--- src/rtl/pipeline_hazard_ctrl.sv ---
// Stall/flush sequencer for the 5-stage pipe: Mealy enables/flushes, registered halt and perf counters.
// Data miss freezes the whole pipe (DWAIT); halt drains the back end for DRAIN cycles, then holds halt until reset.
module pipeline_hazard_ctrl #(
  parameter int CNT_W = 32,
  parameter int DRAIN = 2
) (
  input  logic             CLK,
  input  logic             RST,
  input  logic             ihit,
  input  logic             dhit,
  input  logic             dmem_req,
  input  logic             ex_d_ren,
  input  logic [4:0]       ex_wsel,
  input  logic [4:0]       id_rsel1,
  input  logic [4:0]       id_rsel2,
  input  logic             id_uses_rt,
  input  logic             br_taken,
  input  logic             halt_mem,
  output logic             pc_en,
  output logic             id_en,
  output logic             hz_flushed,
  output logic             en,
  output logic             flushed,
  output logic             wb_en,
  output logic             imem_ren,
  output logic             halt,
  output logic [CNT_W-1:0] stall_cnt,
  output logic [CNT_W-1:0] flush_cnt
);

  localparam int DW = $clog2(DRAIN + 1);

  typedef enum logic [1:0] {RUN, DWAIT, DRAIN_S, HALTED} state_t;

  state_t           r_state;
  state_t           w_next;
  logic [DW-1:0]    r_drain_cnt;
  logic             r_halt;
  logic [CNT_W-1:0] r_stall_cnt;
  logic [CNT_W-1:0] r_flush_cnt;
  logic             w_active;
  logic             w_dstall;
  logic             w_load_use;

  assign w_active   = (r_state == RUN) || (r_state == DWAIT);
  assign w_dstall   = dmem_req && !dhit;
  assign w_load_use = ex_d_ren && (ex_wsel != 5'd0) &&
                      ((ex_wsel == id_rsel1) || (id_uses_rt && (ex_wsel == id_rsel2)));

  always_comb begin
    w_next     = r_state;
    pc_en      = 1'b0;
    id_en      = 1'b0;
    hz_flushed = 1'b0;
    en         = 1'b0;
    flushed    = 1'b0;
    wb_en      = 1'b0;
    imem_ren   = 1'b0;
    if (RST) begin
      w_next     = RUN;
      hz_flushed = 1'b1;
      flushed    = 1'b1;
    end else begin
      case (r_state)
        RUN, DWAIT: begin
          if (w_dstall) begin
            // memory port belongs to the data access; everything freezes
            w_next = DWAIT;
          end else begin
            w_next   = halt_mem ? DRAIN_S : RUN;
            imem_ren = 1'b1;
            en       = 1'b1;
            wb_en    = 1'b1;
            if (br_taken && !halt_mem) begin
              pc_en      = 1'b1;
              id_en      = 1'b1;
              hz_flushed = 1'b1;
              flushed    = 1'b1;
            end else if (w_load_use || !ihit) begin
              hz_flushed = 1'b1;
            end else begin
              pc_en = 1'b1;
              id_en = 1'b1;
            end
          end
        end
        DRAIN_S: begin
          en         = 1'b1;
          flushed    = 1'b1;
          wb_en      = 1'b1;
          hz_flushed = 1'b1;
          if (r_drain_cnt == '0) w_next = HALTED;
        end
        default: begin
          hz_flushed = 1'b1;
          flushed    = 1'b1;
        end
      endcase
    end
  end

  always_ff @(posedge CLK) begin
    if (RST) begin
      r_state     <= RUN;
      r_drain_cnt <= '0;
      r_halt      <= 1'b0;
      r_stall_cnt <= '0;
      r_flush_cnt <= '0;
    end else begin
      r_state <= w_next;
      if (w_active && (w_next == DRAIN_S)) begin
        r_drain_cnt <= DW'(DRAIN - 1);
      end else if ((r_state == DRAIN_S) && (r_drain_cnt != '0)) begin
        r_drain_cnt <= r_drain_cnt - 1'b1;
      end
      if ((r_state == DRAIN_S) && (r_drain_cnt == '0)) r_halt <= 1'b1;
      if (w_active && !pc_en && (r_stall_cnt != '1)) r_stall_cnt <= r_stall_cnt + 1'b1;
      if (w_active && flushed && (r_flush_cnt != '1)) r_flush_cnt <= r_flush_cnt + 1'b1;
    end
  end

  assign halt      = r_halt;
  assign stall_cnt = r_stall_cnt;
  assign flush_cnt = r_flush_cnt;

  // the data request must be held until the memory acknowledges it
  a_dwait_hold: assert property (@(posedge CLK) disable iff (RST) (r_state == DWAIT) |-> dmem_req);

endmodule

--- config.mk ---
export PLATFORM = ihp-sg13g2
export DESIGN_NAME = pipeline_hazard_ctrl
export DESIGN_NICKNAME = d
export VERILOG_FILES = /design/src/rtl/pipeline_hazard_ctrl.sv
export SDC_FILE = /design/constraint.sdc
export NUM_CORES = 1
export LEC_CHECK = 0
export ABC_AREA = 1
export BUFFER_PORTS_ARGS = -buffer_cell sg13g2_buf_2
export CAP_MARGIN = 25
export CORE_UTILIZATION = 55
export CTS_CLUSTER_DIAMETER = 120
export DETAILED_ROUTE_END_ITERATION = 12
export PLACE_DENSITY_LB_ADDON = 0.08
export SYNTH_ARGS = -nofsm -noshare
export SYNTH_HDL_FRONTEND = slang
export SYNTH_SLANG_ARGS = --single-unit
--- constraint.sdc ---
create_clock -name CLK -period 3.12 [get_ports CLK]
set_input_delay 0.156 -clock CLK [delete_from_list [all_inputs] [get_ports CLK]]
set_output_delay 0.156 -clock CLK [all_outputs]
set_load 0.05 [all_outputs]
==> results of run 1 <==
[power by group]
group	internal, mW	switching, mW
Sequential	1.23	0.0230
Combinational	0.0703	0.150
Clock	0.397	0.258
[how the worst min path moves through the flow]
| stage | endpoint | slack [ns] | depth (start not counted) |
|---|---|---|---|
| 2_1_floorplan | r_state[1]$_SDFF_PP0_ | 0.27 | 2 |
| 3_3_place_gp | r_drain_cnt[1]$_SDFFE_PP0P_ | 0.29 | 2 |
| 3_5_place_dp | halt$_SDFFE_PP0P_ | 0.30 | 2 |
| 4_1_cts | r_state[1]$_SDFF_PP0_ | 0.08 | 4 |
| 5_1_grt | r_state[1]$_SDFF_PP0_ | 0.12 | 4 |
| 6_report | r_state[1]$_SDFF_PP0_ | 0.1 | 4 |
[Yosys cell counts]
| library cell | number |
|---|---|
| a21o_1 | 5 |
| a21oi_1 | 55 |
| a221oi_1 | 2 |
| and2_1 | 6 |
| and3_1 | 1 |
| buf_1 | 13 |
| buf_2 | 1 |
| buf_4 | 6 |
| buf_8 | 2 |
| dfrbpq_1 | 69 |
| inv_1 | 55 |
| inv_4 | 1 |
| nand2_1 | 96 |
| nand2_2 | 2 |
| nand2b_1 | 7 |
| nand3_1 | 34 |
| nand4_1 | 12 |
| nor2_1 | 71 |
| nor2b_1 | 11 |
| nor3_1 | 21 |
| nor3_2 | 8 |
| nor4_1 | 3 |
| o21ai_1 | 8 |
| tiehi | 1 |
| xnor2_1 | 22 |
| xor2_1 | 8 |
[layer usage]
metal,wire length [um],share of wire [%],GRT usage [%],up-vias
Metal5,5,0.034,0,-
Metal4,885,6.0,0.123,2
Metal3,5500,37,12.1,153
Metal2,8390,57,25.5,1697
Metal1,-,-,-,2069
[cell type report]
type | count | share of cell area (%)
inverters | 56 | 3.38
clock buffers | 17 | 4.27
tie cells | 69 | 5.46
clock inverters | 11 | 0.653
flip-flops and latches | 69 | 36.9
multi-input cells | 372 | 36.8
repair buffers | 132 | 12.5
[cell usage in the layout (no fill, tap or decap)]
cell type	Yosys	final
a21o_1	5	5
a21oi_1	55	55
a221oi_1	2	2
and2_1	6	6
and3_1	1	1
buf_1	13	34
buf_2	1	96
buf_4	6	2
buf_8	2	16
dfrbpq_1	69	69
dlygate4sd3_1	0	1
inv_1	55	66
inv_4	1	1
nand2_1	96	95
nand2_2	2	3
nand2b_1	7	7
nand3_1	34	34
nand4_1	12	12
nor2_1	71	71
nor2b_1	11	10
nor2b_2	0	1
nor3_1	21	19
nor3_2	8	10
nor4_1	3	3
o21ai_1	8	8
tiehi	1	69
xnor2_1	22	22
xor2_1	8	8
[metrics by stage]
| stage | util, % | hold WS (ns) |
|---|---|---|
| after global routing | 70.5 | 0.116 |
| after global placement | 66.3 | 0.285 |
| final | 70.5 | 0.0971 |
| after floorplan | - | 0.266 |
| after CTS | 70.0 | 0.0802 |
| after detailed placement | 66.3 | 0.296 |
[flip-flops by register name, indices dropped and copies added (netlist names)]
| register | cells |
|---|---|
| flush_cnt | 32 |
| stall_cnt | 32 |
| halt | 1 |
| r_state | 2 |
| r_drain_cnt | 2 |
[what timing repair did]
item | 4_1_cts | 5_1_grt
resized for setup | 0 | 5
hold endpoints to repair | 1 | 0
hold buffers | 1 | 0
endpoints found under the setup margin | 1 | 60
setup buffers | 1 | 5
pin swaps | 1 | 4
[logic make-up after synthesis]
| logic type | Yosys count |
|---|---|
| AO/OA/AOI/OAI | 70 |
| other | 1 |
| buffers and inverters | 78 |
| AND/OR/NAND/NOR | 272 |
| flip-flops | 69 |
| XOR/XNOR | 30 |
[worst register-to-register path: stages (launching register included)]
cell,delay [ns]
dfrbpq_1,0.24
nand2_2,0.08
nor3_2,0.12
nand4_1,0.22
nor3_2,0.16
nand4_1,0.26
nor3_2,0.16
nand4_1,0.22
nor3_2,0.14
nand4_1,0.21
nor3_2,0.16
nand3_1,0.18
nor3_2,0.11
nand3_1,0.12
buf_4,0.12
buf_1,0.14
nand2_1,0.07
nand2_1,0.06
a21oi_1,0.07
==> results.ini, run 1 <==
[cts]
cts_htree_levels=4
clock_path_buffers=2
clock_latency_ns=0.34
cts_buffers=17
clk_pin_slew_worst_paths_ns=0.03
tritoncts=done
cts.root.buffer_cell=buf_4
clock_sink_count=69

[synthesis]
synth-xor-area-share_pct=5.97
yosys.area.top_type_share_pct=46.4
synth_warnings=1
yosysUniqueCellTypes=26
synthSimpleGateAreaFrac_pct=31.0
ys_seq_area_share_pct=46.4
synth.largest_area_cell=dfrbpq_1
synth_comb_area_leader=simple AND/OR/NAND/NOR gates
ys_ff_latch=69
synth.area.mux_share_pct=0
synth_cells=520
syn_area_per_cell_um2=14.0
synth-compound-area-share_pct=9.11
synth.cell_area_mm2=0.00729
synthTopCellsByArea=dfrbpq_1, nand2_1, nor2_1

[worst_setup_path]
rrSetupSlack_ns=0.15
endpoint_kind=flip-flop
rr_startpoint=flush_cnt[0]$_SDFFE_PP0P_
crit_family=simple AND/OR/NAND/NOR gates
cp.required_ns=3.33
cp.arrival_ns=3.19
worstPathMaxFanout=8
crit_end=flush_cnt[2]$_SDFFE_PP0P_
startpoint=flush_cnt[0]$_SDFFE_PP0P_
crit_path_start_kind=flip-flop
cp_cell_sequence=nand2_2 -> nor3_2 -> nand4_1 -> nor3_2 -> nand4_1 -> nor3_2 -> nand4_1 -> nor3_2 -> nand4_1 -> nor3_2 -> nand3_1 -> nor3_2 -> nand3_1 -> buf_4 -> buf_1 -> nand2_1 -> nand2_1 -> a21oi_1
critPathBufInv=2
worst-path-stages=18
critPathMostFrequentCell=nor3_2
slowest_delay_ns=0.26
slowest_stage=nand4_1
timing.rr.end=flush_cnt[2]$_SDFFE_PP0P_
criticalPathCategory=reg2reg
reg2reg_depth=18

[global_routing]
antenna_found_initial=0
grt_max_degree=17
grt_pass1_vias=3810
grt_first_pass_wirelength_um=23200
grt.total_usage_pct=9.05
overflow=0

[placement]
postPlaceCellArea_mm2=0.00863
gp_congestion=0.499
portBuffers=95
place_ws_ns=-0.000623
place_inst=691
post-dp-hpwl_um=11700

[die]
rows=30
io_pins=96
core_mm2=0.0130
tap_cells=0
die_x_um=150
die_h_um=150
die-area_mm2=0.0225
start_util_pct=56.1

[cells_and_area]
ff_latch_area_mm2=0.00338
finalNonFillerCells=726
multi_input_area_mm2=0.00338
drive_gt1_share_pct=17.8
final_area_mm2=0.00917
fillers=664
fin_nets=741
synthToLayoutAreaGrowth_pct=25.8
antennaDiodeCount=0

[min_path]
min-delay-start=dmem_req
hp-class=in2reg

[detailed_routing]
drtIter0Drc=277
wl_per_cell_um=20.4
vias=3921
drc=0
vias_per_cell=5.40
drt-total-wl_um=14800
ant_nets=0
firstDrtPassIters=5

[run_status]
violations=fanout limit
status=complete, but fails checks

[sta]
min_period_ns=2.97
max_freq_mhz=336
finalSetupViolations=0
drv_slew=0
finalHoldViolCount=0
worst_pin_slew_ns=0.233
worst_slack_ns=0.146
min_period_over_period_pct=95.3
max_slew_margin_pct=90.7
skew_ns=0.00360
fanout_violations=1
fin_tns_setup_ns=0

[pwr]
leakage_nw=279
p_per_area_mw_per_mm2=233
vdd_drop_max_mv=3.74
finalPower_mw=2.13

[flow_run]
drv_cap=0

No activity file was read; power rests on OpenSTA's default activity.
==> run 2, diff against run 1 <==
GPL_TIMING_DRIVEN = 0   (was default)
==> run 2 against run 1 <==
Against the previous run:
- the flow still finishes with violations (fanout limit)
- final cell count increased by 4.0%
- first-iteration DRC count increased by 23%
- register-to-register slack improved by 0.02 ns
- flip-flop and latch count unchanged
- power increased by 0.89%
- count of clock-buffer cells in the layout unchanged
- sequential power about the same
- clock skew increased by 0.0021 ns
- maximum frequency increased by 0.68%
- global-route usage increased by 1.1 points
- clock power about the same
- largest cell class is now multi-input combinational cells
- largest power group unchanged
==> results.ini, run 2 (same netlist as run 1, synthesis figures left out) <==
[detailed_routing]
drtIter0Drc=342
vias_per_cell=5.59
drc=0
wl_per_cell_um=21.9
firstDrtPassIters=4
ant_nets=0
vias=4222
dr_wl_metal3_um=5770
metal2_length_um=9060
drt-total-wl_um=16500
metal4RoutedLength_um=1670

[placement]
post-dp-hpwl_um=13000
gp_congestion=0.492
place_inst=704
portBuffers=95

[global_routing]
overflow=0
grt_pass1_vias=3943
grt_max_degree=17
grt_first_pass_wirelength_um=25900
antenna_found_initial=0
grt.total_usage_pct=10.1

[run_status]
status=complete, but fails checks
violations=fanout limit

[worst_setup_path]
reg2reg_depth=24
rr_startpoint=stall_cnt[2]$_SDFFE_PP0P_
cp.arrival_ns=3.16
cp.required_ns=3.32
worstPathMaxFanout=8
endpoint_kind=flip-flop
criticalPathCategory=reg2reg
rrSetupSlack_ns=0.17
crit_path_start_kind=flip-flop
timing.rr.end=stall_cnt[1]$_SDFFE_PP0P_

[die]
core_mm2=0.0130
rows=30
tap_cells=0
io_pins=96
die-area_mm2=0.0225
die_h_um=150
start_util_pct=56.1
die_x_um=150

[sta]
min_period_over_period_pct=94.7
skew_ns=0.00566
min_period_ns=2.95
fanout_violations=1
timing.hold.ws_ns=0.0567
max_slew_margin_pct=90.5
finalHoldViolCount=0
worst_pin_slew_ns=0.238
finalSetupViolations=0
drv_slew=0
max_freq_mhz=339

[pwr]
clkPwrFrac_pct=30.4
p_comb_share_pct=11.1
power.internal_mw=1.71
p_seq_share_pct=58.5
switching_share_pct=20.4
p_per_area_mw_per_mm2=226
p_switching_mw=0.438
leakage_nw=267
vdd_drop_max_mv=4.87

[cells_and_area]
drive_gt1_share_pct=19.9
fin_nets=770
synthToLayoutAreaGrowth_pct=30.3
final_common_cell=buf_2
fillers=636
layout_common_cells=buf_2, nand2_1, nor2_1
finalNonFillerCells=755
antennaDiodeCount=0

[cts]
cts_htree_levels=4
tritoncts=done
clock_latency_ns=0.33
clock_sink_count=69
clock_path_buffers=2
cts.root.buffer_cell=buf_4
clk_pin_slew_worst_paths_ns=0.03
cts_buffers=17

[min_path]
hold_depth=4
hp-class=in2reg
hold_path_end=stall_cnt[25]$_SDFFE_PP0P_
min-delay-start=RST

[flow_run]
drv_cap=0

## run 2: power by group through the flow
stage / Sequential, mW / Clock, mW / Combinational (mW)
3_5_place_dp: 1.27 / 0 / 0.235
4_1_cts: 1.26 / 0.665 / 0.237
2_1_floorplan: 1.31 / 0 / 0.113
5_1_grt: 1.26 / 0.702 / 0.260
3_3_place_gp: 1.27 / 0 / 0.221
6_report: 1.26 / 0.654 / 0.239
## run 2: layout make-up
class	instances	area, um^2	area share, %
clock inverter	11	59.9	0.630
tie	69	501	5.27
sequential	69	3390	35.7
multi-input combinational	372	3390	35.7
inverter	56	310	3.27
buffer	22	238	2.50
clock buffer	17	392	4.13
timing repair buffer	139	1220	12.9
## run 2: critical path, stage by stage, from the launching register on
cell	delay [ns]
dfrbpq_1	0.21
nand3_1	0.15
nor3_2	0.11
nand4_1	0.14
inv_1	0.06
nand4_1	0.14
nor4_2	0.13
nand4_1	0.17
nor3_2	0.17
inv_1	0.08
nor3_2	0.17
nand2_2	0.10
nor2b_2	0.08
and2_1	0.11
and2_1	0.10
nand2_1	0.10
nand2_1	0.06
buf_4	0.10
buf_4	0.12
inv_4	0.04
buf_2	0.13
buf_4	0.10
buf_2	0.12
nor2_1	0.09
nor3_1	0.06
## run 2: worst max-delay path by stage
stage	start	to	slack (ns)	cells after the start
final	stall_cnt[2]$_SDFFE_PP0P_	stall_cnt[1]$_SDFFE_PP0P_	0.17	24
after global routing	stall_cnt[2]$_SDFFE_PP0P_	stall_cnt[1]$_SDFFE_PP0P_	-0.04	24
after global placement	flush_cnt[1]$_SDFFE_PP0P_	flush_cnt[24]$_SDFFE_PP0P_	0.18	18
after floorplan	stall_cnt[0]$_SDFFE_PP0P_	stall_cnt[24]$_SDFFE_PP0P_	0.48	21
after CTS	stall_cnt[1]$_SDFFE_PP0P_	stall_cnt[1]$_SDFFE_PP0P_	-0.01	24
after detailed placement	stall_cnt[1]$_SDFFE_PP0P_	stall_cnt[1]$_SDFFE_PP0P_	-0.51	24
## run 2: repair_timing
action	in CTS	in global routing
gates resized for setup	4	14
setup buffers	9	13
setup endpoints to repair	56	54
pin swaps	6	15
endpoints found under the hold margin	1	0
hold buffers	1	0
## run 2: per-layer routing
| metal | part of all wire, % | track usage [%] |
|---|---|---|
| Metal3 | 35 | 12.6 |
| Metal2 | 55 | 28.7 |
| Metal5 | 0.20 | 0 |
| Metal4 | 10 | 1.17 |
## run 2: through the flow
| step | setup TNS, ns | util (%) | power, mW | instance area (um^2) | setup WS, ns |
|---|---|---|---|---|---|
| finish | 0 | 73.0 | 2.15 | 9500 | 0.166 |
| global route | -0.204 | 73.0 | 2.22 | 9500 | -0.0435 |
| detailed placement | -14.02 | 67.6 | 1.50 | 8800 | -0.511 |
| global placement | 0 | 66.5 | 1.49 | 8650 | 0.184 |
| floorplan | 0 | - | 1.42 | 7790 | 0.481 |
| CTS | -0.0139 | 72.0 | 2.16 | 9360 | -0.0139 |
==> run 3, diff against run 2 <==
ABC_CLOCK_PERIOD_IN_PS = 3100   (was default)
clock period = 3.1 ns   (was 3.12 ns; I/O delays follow)
==> run 3 against run 2 <==
Against the previous run:
- the flow still finishes with violations (fanout limit)
- power up 1.3%
- first-iteration DRC count shrank 4.4%
- highest routed layer is now Metal4
- largest power group unchanged
- register-to-register slack worse by 0.03 ns
- clock power increased by 1%
- count of clock-buffer cells in the layout unchanged
- combinational power is 4% higher
- clock skew rose by 0.00093 ns
- die area did not move
- maximum frequency shrank 0.40%
- non-clock buffer count increased by 31
==> results.ini, run 3 (same netlist as run 1, synthesis figures left out) <==
[detailed_routing]
drt-total-wl_um=17400
wl_per_cell_um=22.2
ant_nets=0
drc=0
vias_per_cell=5.56
vias=4374
drtIter0Drc=327
firstDrtPassIters=5

[cells_and_area]
final_common_cell=buf_2
synthToLayoutAreaGrowth_pct=33.8
antennaDiodeCount=0
ff_latch_area_mm2=0.00339
layout_common_cells=buf_2, nand2_1, buf_1
finalNonFillerCells=786
multi_input_area_mm2=0.00339
fillers=607
fin_nets=801
drive_gt1_share_pct=19.7

[run_status]
status=complete, but fails checks
violations=fanout limit

[sta]
skew_ns=0.00660
finalHoldViolCount=0
worst_pin_slew_ns=0.241
min_period_over_period_pct=95.7
fin_tns_setup_ns=0
finalSetupViolations=0
fanout_violations=1
max_freq_mhz=337
drv_slew=0
max_slew_margin_pct=90.4
min_period_ns=2.97

[die]
die_x_um=150
die_h_um=150
start_util_pct=56.1
tap_cells=0
rows=30
die-area_mm2=0.0225
io_pins=96
core_mm2=0.0130

[pwr]
p_per_area_mw_per_mm2=223
leakage_nw=257
vdd_drop_max_mv=4.73

[cts]
cts_htree_levels=4
clock_path_buffers=2
clock_latency_ns=0.33
tritoncts=done
cts.root.buffer_cell=buf_4
clk_pin_slew_worst_paths_ns=0.03
cts_buffers=17
clock_sink_count=69

[worst_setup_path]
critPathBufInv=9
slowest_stage=dfrbpq_2
cp.arrival_ns=3.18
crit_family=simple AND/OR/NAND/NOR gates
endpoint_kind=flip-flop
criticalPathCategory=reg2reg
slowest_delay_ns=0.22
critPathMostFrequentCell=buf_4
crit_path_start_kind=flip-flop
cp.required_ns=3.31
worstPathMaxFanout=8

[global_routing]
antenna_found_initial=0
grt.total_usage_pct=10.7
grt_first_pass_wirelength_um=27300
grt_pass1_vias=4124
grt_max_degree=17
overflow=0

[placement]
post-dp-hpwl_um=13000
place_inst=704
portBuffers=95
gp_congestion=0.492

[min_path]
hp-class=in2reg

[flow_run]
drv_cap=0

[run 3: cell count changes in the layout (fill, tap and decap cells not counted), sizes merged]
cell	before	now
buf	177	208
[run 3: repair_timing]
item,4_1_cts,5_1_grt
hold endpoints to repair,1,0
hold buffers,1,0
pin swaps,8,15
setup endpoints to repair,57,52
gates resized for setup,7,20
setup buffers,47,14
[run 3: cell type report]
class | count | area share [%]
Multi-Input combinational cell | 372 | 34.8
Buffer | 22 | 2.44
Inverter | 56 | 3.18
Timing Repair Buffer | 170 | 15.1
Tie cell | 69 | 5.13
Sequential cell | 69 | 34.7
Clock inverter | 11 | 0.614
Clock buffer | 17 | 4.02
[run 3: power breakdown]
group	internal, mW	switching [mW]
Combinational	0.0852	0.164
Clock	0.399	0.262
Sequential	1.24	0.0237
Total	1.73	0.449
[run 3: path summary, 6_finish.rpt]
path | from | endpoint | slack (ns) | cells past startpoint
worst min register to register | flush_cnt[13]$_SDFFE_PP0P_ | flush_cnt[13]$_SDFFE_PP0P_ | 0.30 | 2
worst max-delay path | stall_cnt[0]$_SDFFE_PP0P_ | stall_cnt[24]$_SDFFE_PP0P_ | 0.13 | 25
worst max register to register | stall_cnt[0]$_SDFFE_PP0P_ | stall_cnt[24]$_SDFFE_PP0P_ | 0.13 | 25
worst min-delay path | RST | stall_cnt[25]$_SDFFE_PP0P_ | 0.07 | 4
[run 3: tightest hold or removal path, cell delays in order]
cell and delay (ns):
buf_2 0.07, inv_1 0.07, nand2_1 0.05, a21oi_1 0.03
[run 3: layer usage]
| metal | wire [um] | GRT usage, % |
|---|---|---|
| Metal2 | 9710 | 30.3 |
| Metal3 | 6050 | 13.2 |
| Metal4 | 1650 | 1.43 |
| Metal5 | 0 | 0 |
[run 3: per-stage QoR]
stage          util, %  hold slack [ns]  worst slack [ns]  area [um^2]  total power [mW]
2_1_floorplan        -            0.265             0.461         7790              1.43
3_3_place_gp      66.5            0.283             0.164         8650              1.50
3_5_place_dp      67.6            0.290            -0.531         8800              1.51
4_1_cts           74.2           0.0458           0.00474         9650              2.18
5_1_grt           75.0           0.0545           -0.0518         9760              2.25
6_report          75.0           0.0674             0.135         9760              2.18
